[src/rtl/trace_buffer.sv]
// Commit-trace capture buffer: samples one KLP32V1 trace record per enabled cycle into a
// circular FIFO and drains each record as four 32-bit words over a valid/ready stream.
module trace_buffer #(
    parameter int DEPTH = 16
) (
    input  logic                       clk,
    input  logic                       reset,
    input  logic                       i_clear,
    input  logic                       i_capEn,
    input  logic [31:0]                i_pc,
    input  logic [31:0]                i_inst,
    input  logic [31:0]                i_writeBack,
    input  logic                       i_RegWEn,
    input  logic                       i_memRW,
    input  logic                       i_BrEq,
    input  logic                       i_BrLT,
    output logic                       o_tvalid,
    output logic [31:0]                o_tdata,
    output logic                       o_tlast,
    input  logic                       i_tready,
    output logic [$clog2(DEPTH):0]     o_count,
    output logic                       o_full,
    output logic                       o_empty,
    output logic [15:0]                o_dropCount
);
    localparam int AW = $clog2(DEPTH);
    localparam int PW = AW + 1;

    logic [127:0]  mem [DEPTH];
    logic [PW-1:0] wrPtr;
    logic [PW-1:0] rdPtr;
    logic [PW-1:0] count;
    logic [23:0]   seq;
    logic [1:0]    wi;
    logic          full;
    logic          empty;
    logic          handshake;
    logic          pop;
    logic          push;
    logic [127:0]  head;
    logic [127:0]  newRec;

    // Pointers carry an extra wrap bit so full and empty stay distinct at equal indices.
    assign count     = wrPtr - rdPtr;
    assign full      = (count == PW'(DEPTH));
    assign empty     = (wrPtr == rdPtr);
    assign handshake = !empty && i_tready;
    assign pop       = handshake && (wi == 2'd3);
    assign push      = i_capEn && (!full || pop);
    assign newRec    = {seq, 4'b0000, i_BrLT, i_BrEq, i_memRW, i_RegWEn,
                        i_writeBack, i_inst, i_pc};
    assign head      = mem[rdPtr[AW-1:0]];

    assign o_tvalid = !empty;
    assign o_tlast  = !empty && (wi == 2'd3);
    assign o_count  = count;
    assign o_full   = full;
    assign o_empty  = empty;

    always_comb begin
        o_tdata = '0;
        if (!empty) begin
            case (wi)
                2'd0:    o_tdata = head[31:0];
                2'd1:    o_tdata = head[63:32];
                2'd2:    o_tdata = head[95:64];
                default: o_tdata = head[127:96];
            endcase
        end
    end

    always_ff @(posedge clk or posedge reset) begin
        if (reset) begin
            wrPtr       <= '0;
            rdPtr       <= '0;
            seq         <= '0;
            wi          <= '0;
            o_dropCount <= '0;
        end else if (i_clear) begin
            wrPtr       <= '0;
            rdPtr       <= '0;
            seq         <= '0;
            wi          <= '0;
            o_dropCount <= '0;
        end else begin
            if (i_capEn) begin
                seq <= seq + 24'd1;
                if (!push && (o_dropCount != '1)) begin
                    o_dropCount <= o_dropCount + 16'd1;
                end
            end
            if (push) begin
                wrPtr <= wrPtr + PW'(1);
            end
            // wi wraps 3 -> 0 on its own exactly when the head is popped.
            if (handshake) begin
                wi <= wi + 2'd1;
                if (pop) begin
                    rdPtr <= rdPtr + PW'(1);
                end
            end
        end
    end

    always_ff @(posedge clk) begin
        if (push && !i_clear) begin
            mem[wrPtr[AW-1:0]] <= newRec;
        end
    end

endmodule

[config.mk]
export PLATFORM = ihp-sg13g2
export DESIGN_NAME = trace_buffer
export DESIGN_NICKNAME = d
export VERILOG_FILES = /design/src/rtl/trace_buffer.sv
export SDC_FILE = /design/constraint.sdc
export NUM_CORES = 2
export LEC_CHECK = 0
export ABC_CLOCK_PERIOD_IN_PS = 1950
export CAP_MARGIN = 5
export CORE_ASPECT_RATIO = 0.7
export CORE_UTILIZATION = 50
export DETAILED_ROUTE_END_ITERATION = 10
export DONT_BUFFER_PORTS = 1
export GPL_TIMING_DRIVEN = 0
export PLACE_DENSITY = 0.66
export RECOVER_POWER = 50
export SLEW_MARGIN = 20
export SYNTH_ARGS = -nofsm -noshare
export SYNTH_HDL_FRONTEND = slang
export SYNTH_SLANG_ARGS = --single-unit
[constraint.sdc]
create_clock -name clk -period 1.95 [get_ports clk]
set_input_delay 0.39 -clock clk [delete_from_list [all_inputs] [get_ports clk]]
set_output_delay 0.39 -clock clk [all_outputs]
set_load 0.02 [all_outputs]
# [Yosys cells after proc, flatten, opt, wreduce, memory -nomap -nowiden]
# Memories as Yosys holds them, arrays and structs flattened.
# Index checks and enable logic that the tools add are counted.
# Widths: inputs -> output; s select.
[word_totals] register_bits=52 ramBits=1984 inputBits=105 output_inout_bits=57 word_cells=53 n_memories=1
[mem_list] name="mem" words=16 width=124 read_ports=1 rd_clocked_by_memory_dff=0 wr=1 line="29" source="logic [127:0] mem [DEPTH];"
[op_classes] add_sub_neg=6 n_eq_ne=6 n_mux=16 n_reduce_logical=19
[op_table] op="$pmux 32 s3" n=1
[op_table] op="$mux 16" n=3
[op_table] op="$mux 24" n=2
[op_table] op="$mux 32" n=1
[op_table] op="$mux 5" n=5
[op_table] op="$add 24x1->24 const B" n=1
[op_table] op="$add 16x1->16 const B" n=1
[op_table] op="$ne 16x16->1 const B" n=1
[op_table] op="$add 5x1->5 const B" n=2
[op_table] op="$reduce_bool 2->1" n=5
[op_table] op="$logic_and 1x1->1" n=6
[op_table] op="$eq 5x5->1" n=1
[op_table] op="$eq 5x5->1 const B" n=1
[op_table] op="$sub 5x5->5" n=1
[op_table] op="$eq 2x2->1 const B" n=2
[op_table] op="$logic_not 1->1" n=4
[op_table] op="$mux 2" n=2
[op_table] op="$reduce_and 2->1" n=2
[op_table] op="$add 2x1->2 const B" n=1
[op_table] op="$eq 2x1->1 const B" n=1
[op_table] op="$logic_not 2->1" n=1
[op_table] op="$mux 1" n=2
[op_table] op="$logic_or 1x1->1" n=1

# [Logic depth before layout (Yosys ltp)]
[logic_depth] word_depth=11 depth_mapped=13 ltp_nobuf=7

# [Worst setup path before layout]
# No wires, ideal clock.
[synth_path] path_type="register to output" from="reg rdPtr[0]" to="out o_tdata[12]" arrival_ns=1.486 required_ns=1.560 setup_slack_ns=0.074 stages_incl_launch_ff=10 n_path_buf=5 path_cell_list="dfrbpq_1 -> buf_2 -> buf_4 -> buf_2 -> buf_4 -> buf_2 -> mux4_1 -> mux4_1 -> a22oi_1 -> o21ai_1"
[synth_between] elab_chain_len=3 word_cells_on_any_way=4 classes_between="eq/ne: 1; mux: 2; memory: 1"
[synth_rtl] element="from (decl)" line="31" source="logic [PW-1:0] rdPtr;"
[synth_rtl] element="from (signal assigned)" line="99" source="rdPtr <= rdPtr + PW'(1);"
[synth_rtl] element="$mem_v2 16x124"
[synth_rtl] element="$pmux 32 s3" line="63" source="case (wi)"
[synth_rtl] element="$mux 32 (*)" line="62" source="if (!empty) begin"
[synth_rtl] element="to (decl)" line="18" source="output logic [31:0] o_tdata,"
# Mark *: on every way between the ends. The rest lies on a longest branch, timed or not.

# [Final worst setup path]
[layout_path] from="reg rdPtr[0]" to="out o_tdata[3]"
# The elaborated chain is that of the path after synthesis.

==> flow_summary.ini <==
[global_route]
grt_pass1_vias = 63200
grt_overflow = 0
groute.usage.overall = 0.168
grt_pass1_wl_mm = 685
grt_max_degree = 17
antenna_found_initial = 13

[drt]
ant_nets = 0
wl_per_cell_um = 57.2
drtPass1Iterations = 8
vias = 61200
drt-total-wl_mm = 529
viasPerCell = 6.63
wl_metal2_mm = 217
route.metal4.wl_mm = 23.9
routed-wl-metal3_mm = 277
drc = 0
drtIter0Drc = 4398

[floorplan]
tap_cells = 0
coreArea_um2 = 346000
initial_core_util = 0.503
die_y_um = 529
ios = 162
die_w_um = 740
rows = 130
die-area_um2 = 392000

[placement]
place_congestion = 0.590
portBuffers = 0
place_hpwl_mm = 413

[worst_setup_path]
crit_path_end = o_tdata[3]
critPathSlowestCell = o21ai_1
path_class = register to output port
ff2ff_path_depth = 15
startpoint = rdPtr[0]$_DFFE_PP0P_
r2r-end = mem[3][79]$_DFFE_PP_
cpMostUsedCell = buf_16
start_kind = register
cp_max_fo = 7
critPathRequiredTime_ns = 1.56
path_cells = buf_16, buf_16, buf_16, buf_1, buf_2, mux4_1, nand2b_1, o21ai_1, mux4_1, o21ai_1
slowest_delay_ns = 0.56
cp-end-kind = output port
r2r_slack_ns = -0.82
worst_ep_arrival_time_ns = 2.73
reg2reg_from = rdPtr[0]$_DFFE_PP0P_

[clock_network]
insertion_delay_ns = 0.46
htree_levels = 6
clk_pin_slew_ns = 0.03
cts_tree = done
root_buffer = buf_16
cts_buffers = 336
clock_path_buffers = 4
clock-sinks = 2036

[timing]
drv_fanout = 1
max_slew.worst_pin.slew_ns = 0.775
final-hold-violation-count = 0
fmax_ghz = 0.321
drv_slew = 0
max_slew_margin = 0.691
fin_crit_sh = 1.60
worst_slack_ns = -1.17
finalSetupTns_ns = -620.50
rsz0062_at_grt = true
finalClockSkew_ns = 0.0174
hold_ws_ns = 0.212
finalSetupViolCount = 1759
period_minus_slack_ns = 3.12

[power]
p_per_area_nw_per_um2 = 477
leakagePower_uw = 9.87
ir_drop_v = 0.0109

[min_path]
min_from = i_pc[7]
hold_path_class = input port to register

[yosys]
synthFlopType = dfrbpq_1
synth_cell_types = 34
syn-instance-count = 6112
synth_most_common_cell = mux2_1
syn_area_per_cell_um2 = 28.5
synth_seq_cells = 2036
yosysWarnings = 1
yosys-top-cells-count = mux2_1, dfrbpq_1, mux4_1
syn_area_um2 = 174000
ys_top_cells_by_area = dfrbpq_1, mux2_1, mux4_1, buf_8, buf_1
yosysSeqAreaShare = 0.573
synth.largest_area_cell = dfrbpq_1
netlist.area_leader.share = 0.573

[finish]
drive_gt1_frac = 0.132
area_growth_pct = 26.9
fin_nets = 9340
fin_util = 0.638

[run_status]
status = finished with violations
violations = max-fanout violations, negative setup slack

[run]
max_cap_viol_count = 0
-- how the worst min path moves through the flow --
| stage | end | slack [ns] | cells after the start |
|---|---|---|---|
| after floorplan | mem[11][107]$_DFFE_PP_ | 0.26 | 2 |
| after global placement | mem[11][118]$_DFFE_PP_ | 0.27 | 2 |
| after detailed placement | mem[10][118]$_DFFE_PP_ | 0.28 | 2 |
| after CTS | mem[11][48]$_DFFE_PP_ | 0.04 | 2 |
| after global routing | mem[12][71]$_DFFE_PP_ | 0.05 | 2 |
| final | mem[13][7]$_DFFE_PP_ | 0.21 | 2 |
-- metrics by stage --
stage / setup WS, ns / total power [uW] / cells / cell area (um^2)
floorplan: 0.0742 / 64800 / 8095 / 189000
detailed placement: -3.34 / 66800 / 8636 / 192000
global placement: -1.47 / 66500 / 8095 / 189000
global route: -1.28 / 107000 / 9236 / 221000
finish: -1.17 / 105000 / 9238 / 221000
CTS: -1.23 / 105000 / 9096 / 217000
-- timing repair --
item                       in CTS  in global routing
setup buffers                 127                151
gates resized for setup      1007                303
hold buffers                    0                  0
setup endpoints to repair    2026               1798
pin swaps                      94                 99
-- cells in the final DEF (no fill, tap or decap), types with 19 or more instances in the layout --
cell,synthesis,routed
xnor2_1,31,31
nand2_1,67,47
tiehi,1,1984
buf_2,120,123
nor2_1,91,86
nor2b_1,33,28
buf_16,50,607
buf_4,103,116
mux2_1,2051,2035
buf_1,344,755
nand2_2,3,23
a21oi_1,76,44
a21oi_2,0,32
nor3_1,19,19
dfrbpq_1,2036,2032
o21ai_1,137,137
xor2_1,26,26
a22oi_1,51,51
and2_1,41,39
nand3_1,23,23
mux4_1,522,522
buf_8,112,267
nand2b_1,87,87
-- critical path, delay by kind of cell (launching register included) --
family / cells / cell delay (ns)
buffers and inverters: 5 / 0.48
flip-flops: 1 / 0.22
multiplexers: 2 / 0.58
AND/OR/NAND/NOR: 1 / 0.10
AO/OA/AOI/OAI: 2 / 0.86
-- state kept, by name, summed over array words and instances, names as in the netlist --
name         count
o_dropCount     16
wi               2
rdPtr            5
seq             24
wrPtr            5
mem           1984
-- cells by family (layout without fill, tap and decap cells) --
family / count (synthesis) / in the layout / synth area share
multiplexers: 2573 / 2573 / 0.328
flip-flops: 2036 / 2036 / 0.573
buffers and inverters: 743 / 1883 / 0.0578
AND/OR/NAND/NOR: 429 / 429 / 0.0218
AO/OA/AOI/OAI: 273 / 273 / 0.0150
XOR/XNOR: 57 / 57 / 0.00475
other: 1 / 1987 / 0.0000417
-- report_power, final --
group          switching [uW]  internal, uW  total, uW
registers                 964         60100      61100
clock network           13400         25200      38600
logic                    3020          2730       5750
-- routing by layer --
layer,part of all wire,up-vias,track usage
Metal4,0.045,361,0.0122
Metal2,0.41,29900,0.317
Metal1,-,28900,-
Metal3,0.52,2075,0.329
Metal5,0.021,-,0.00884
-- layout make-up --
| type | count | area [um^2] |
|---|---|---|
| Inverter | 14 | 83.5 |
| Multi-Input combinational cell | 3332 | 64700 |
| Tie cell | 1984 | 14400 |
| Timing Repair Buffer | 814 | 13800 |
| Fill cell | 14900 | 125000 |
| Antenna cell | 3 | 16.3 |
| Buffer | 717 | 13000 |
| Sequential cell | 2036 | 99700 |
| Clock inverter | 1 | 10.9 |
| Clock buffer | 337 | 15300 |
Note: power is estimated with default switching activity, not from simulation.
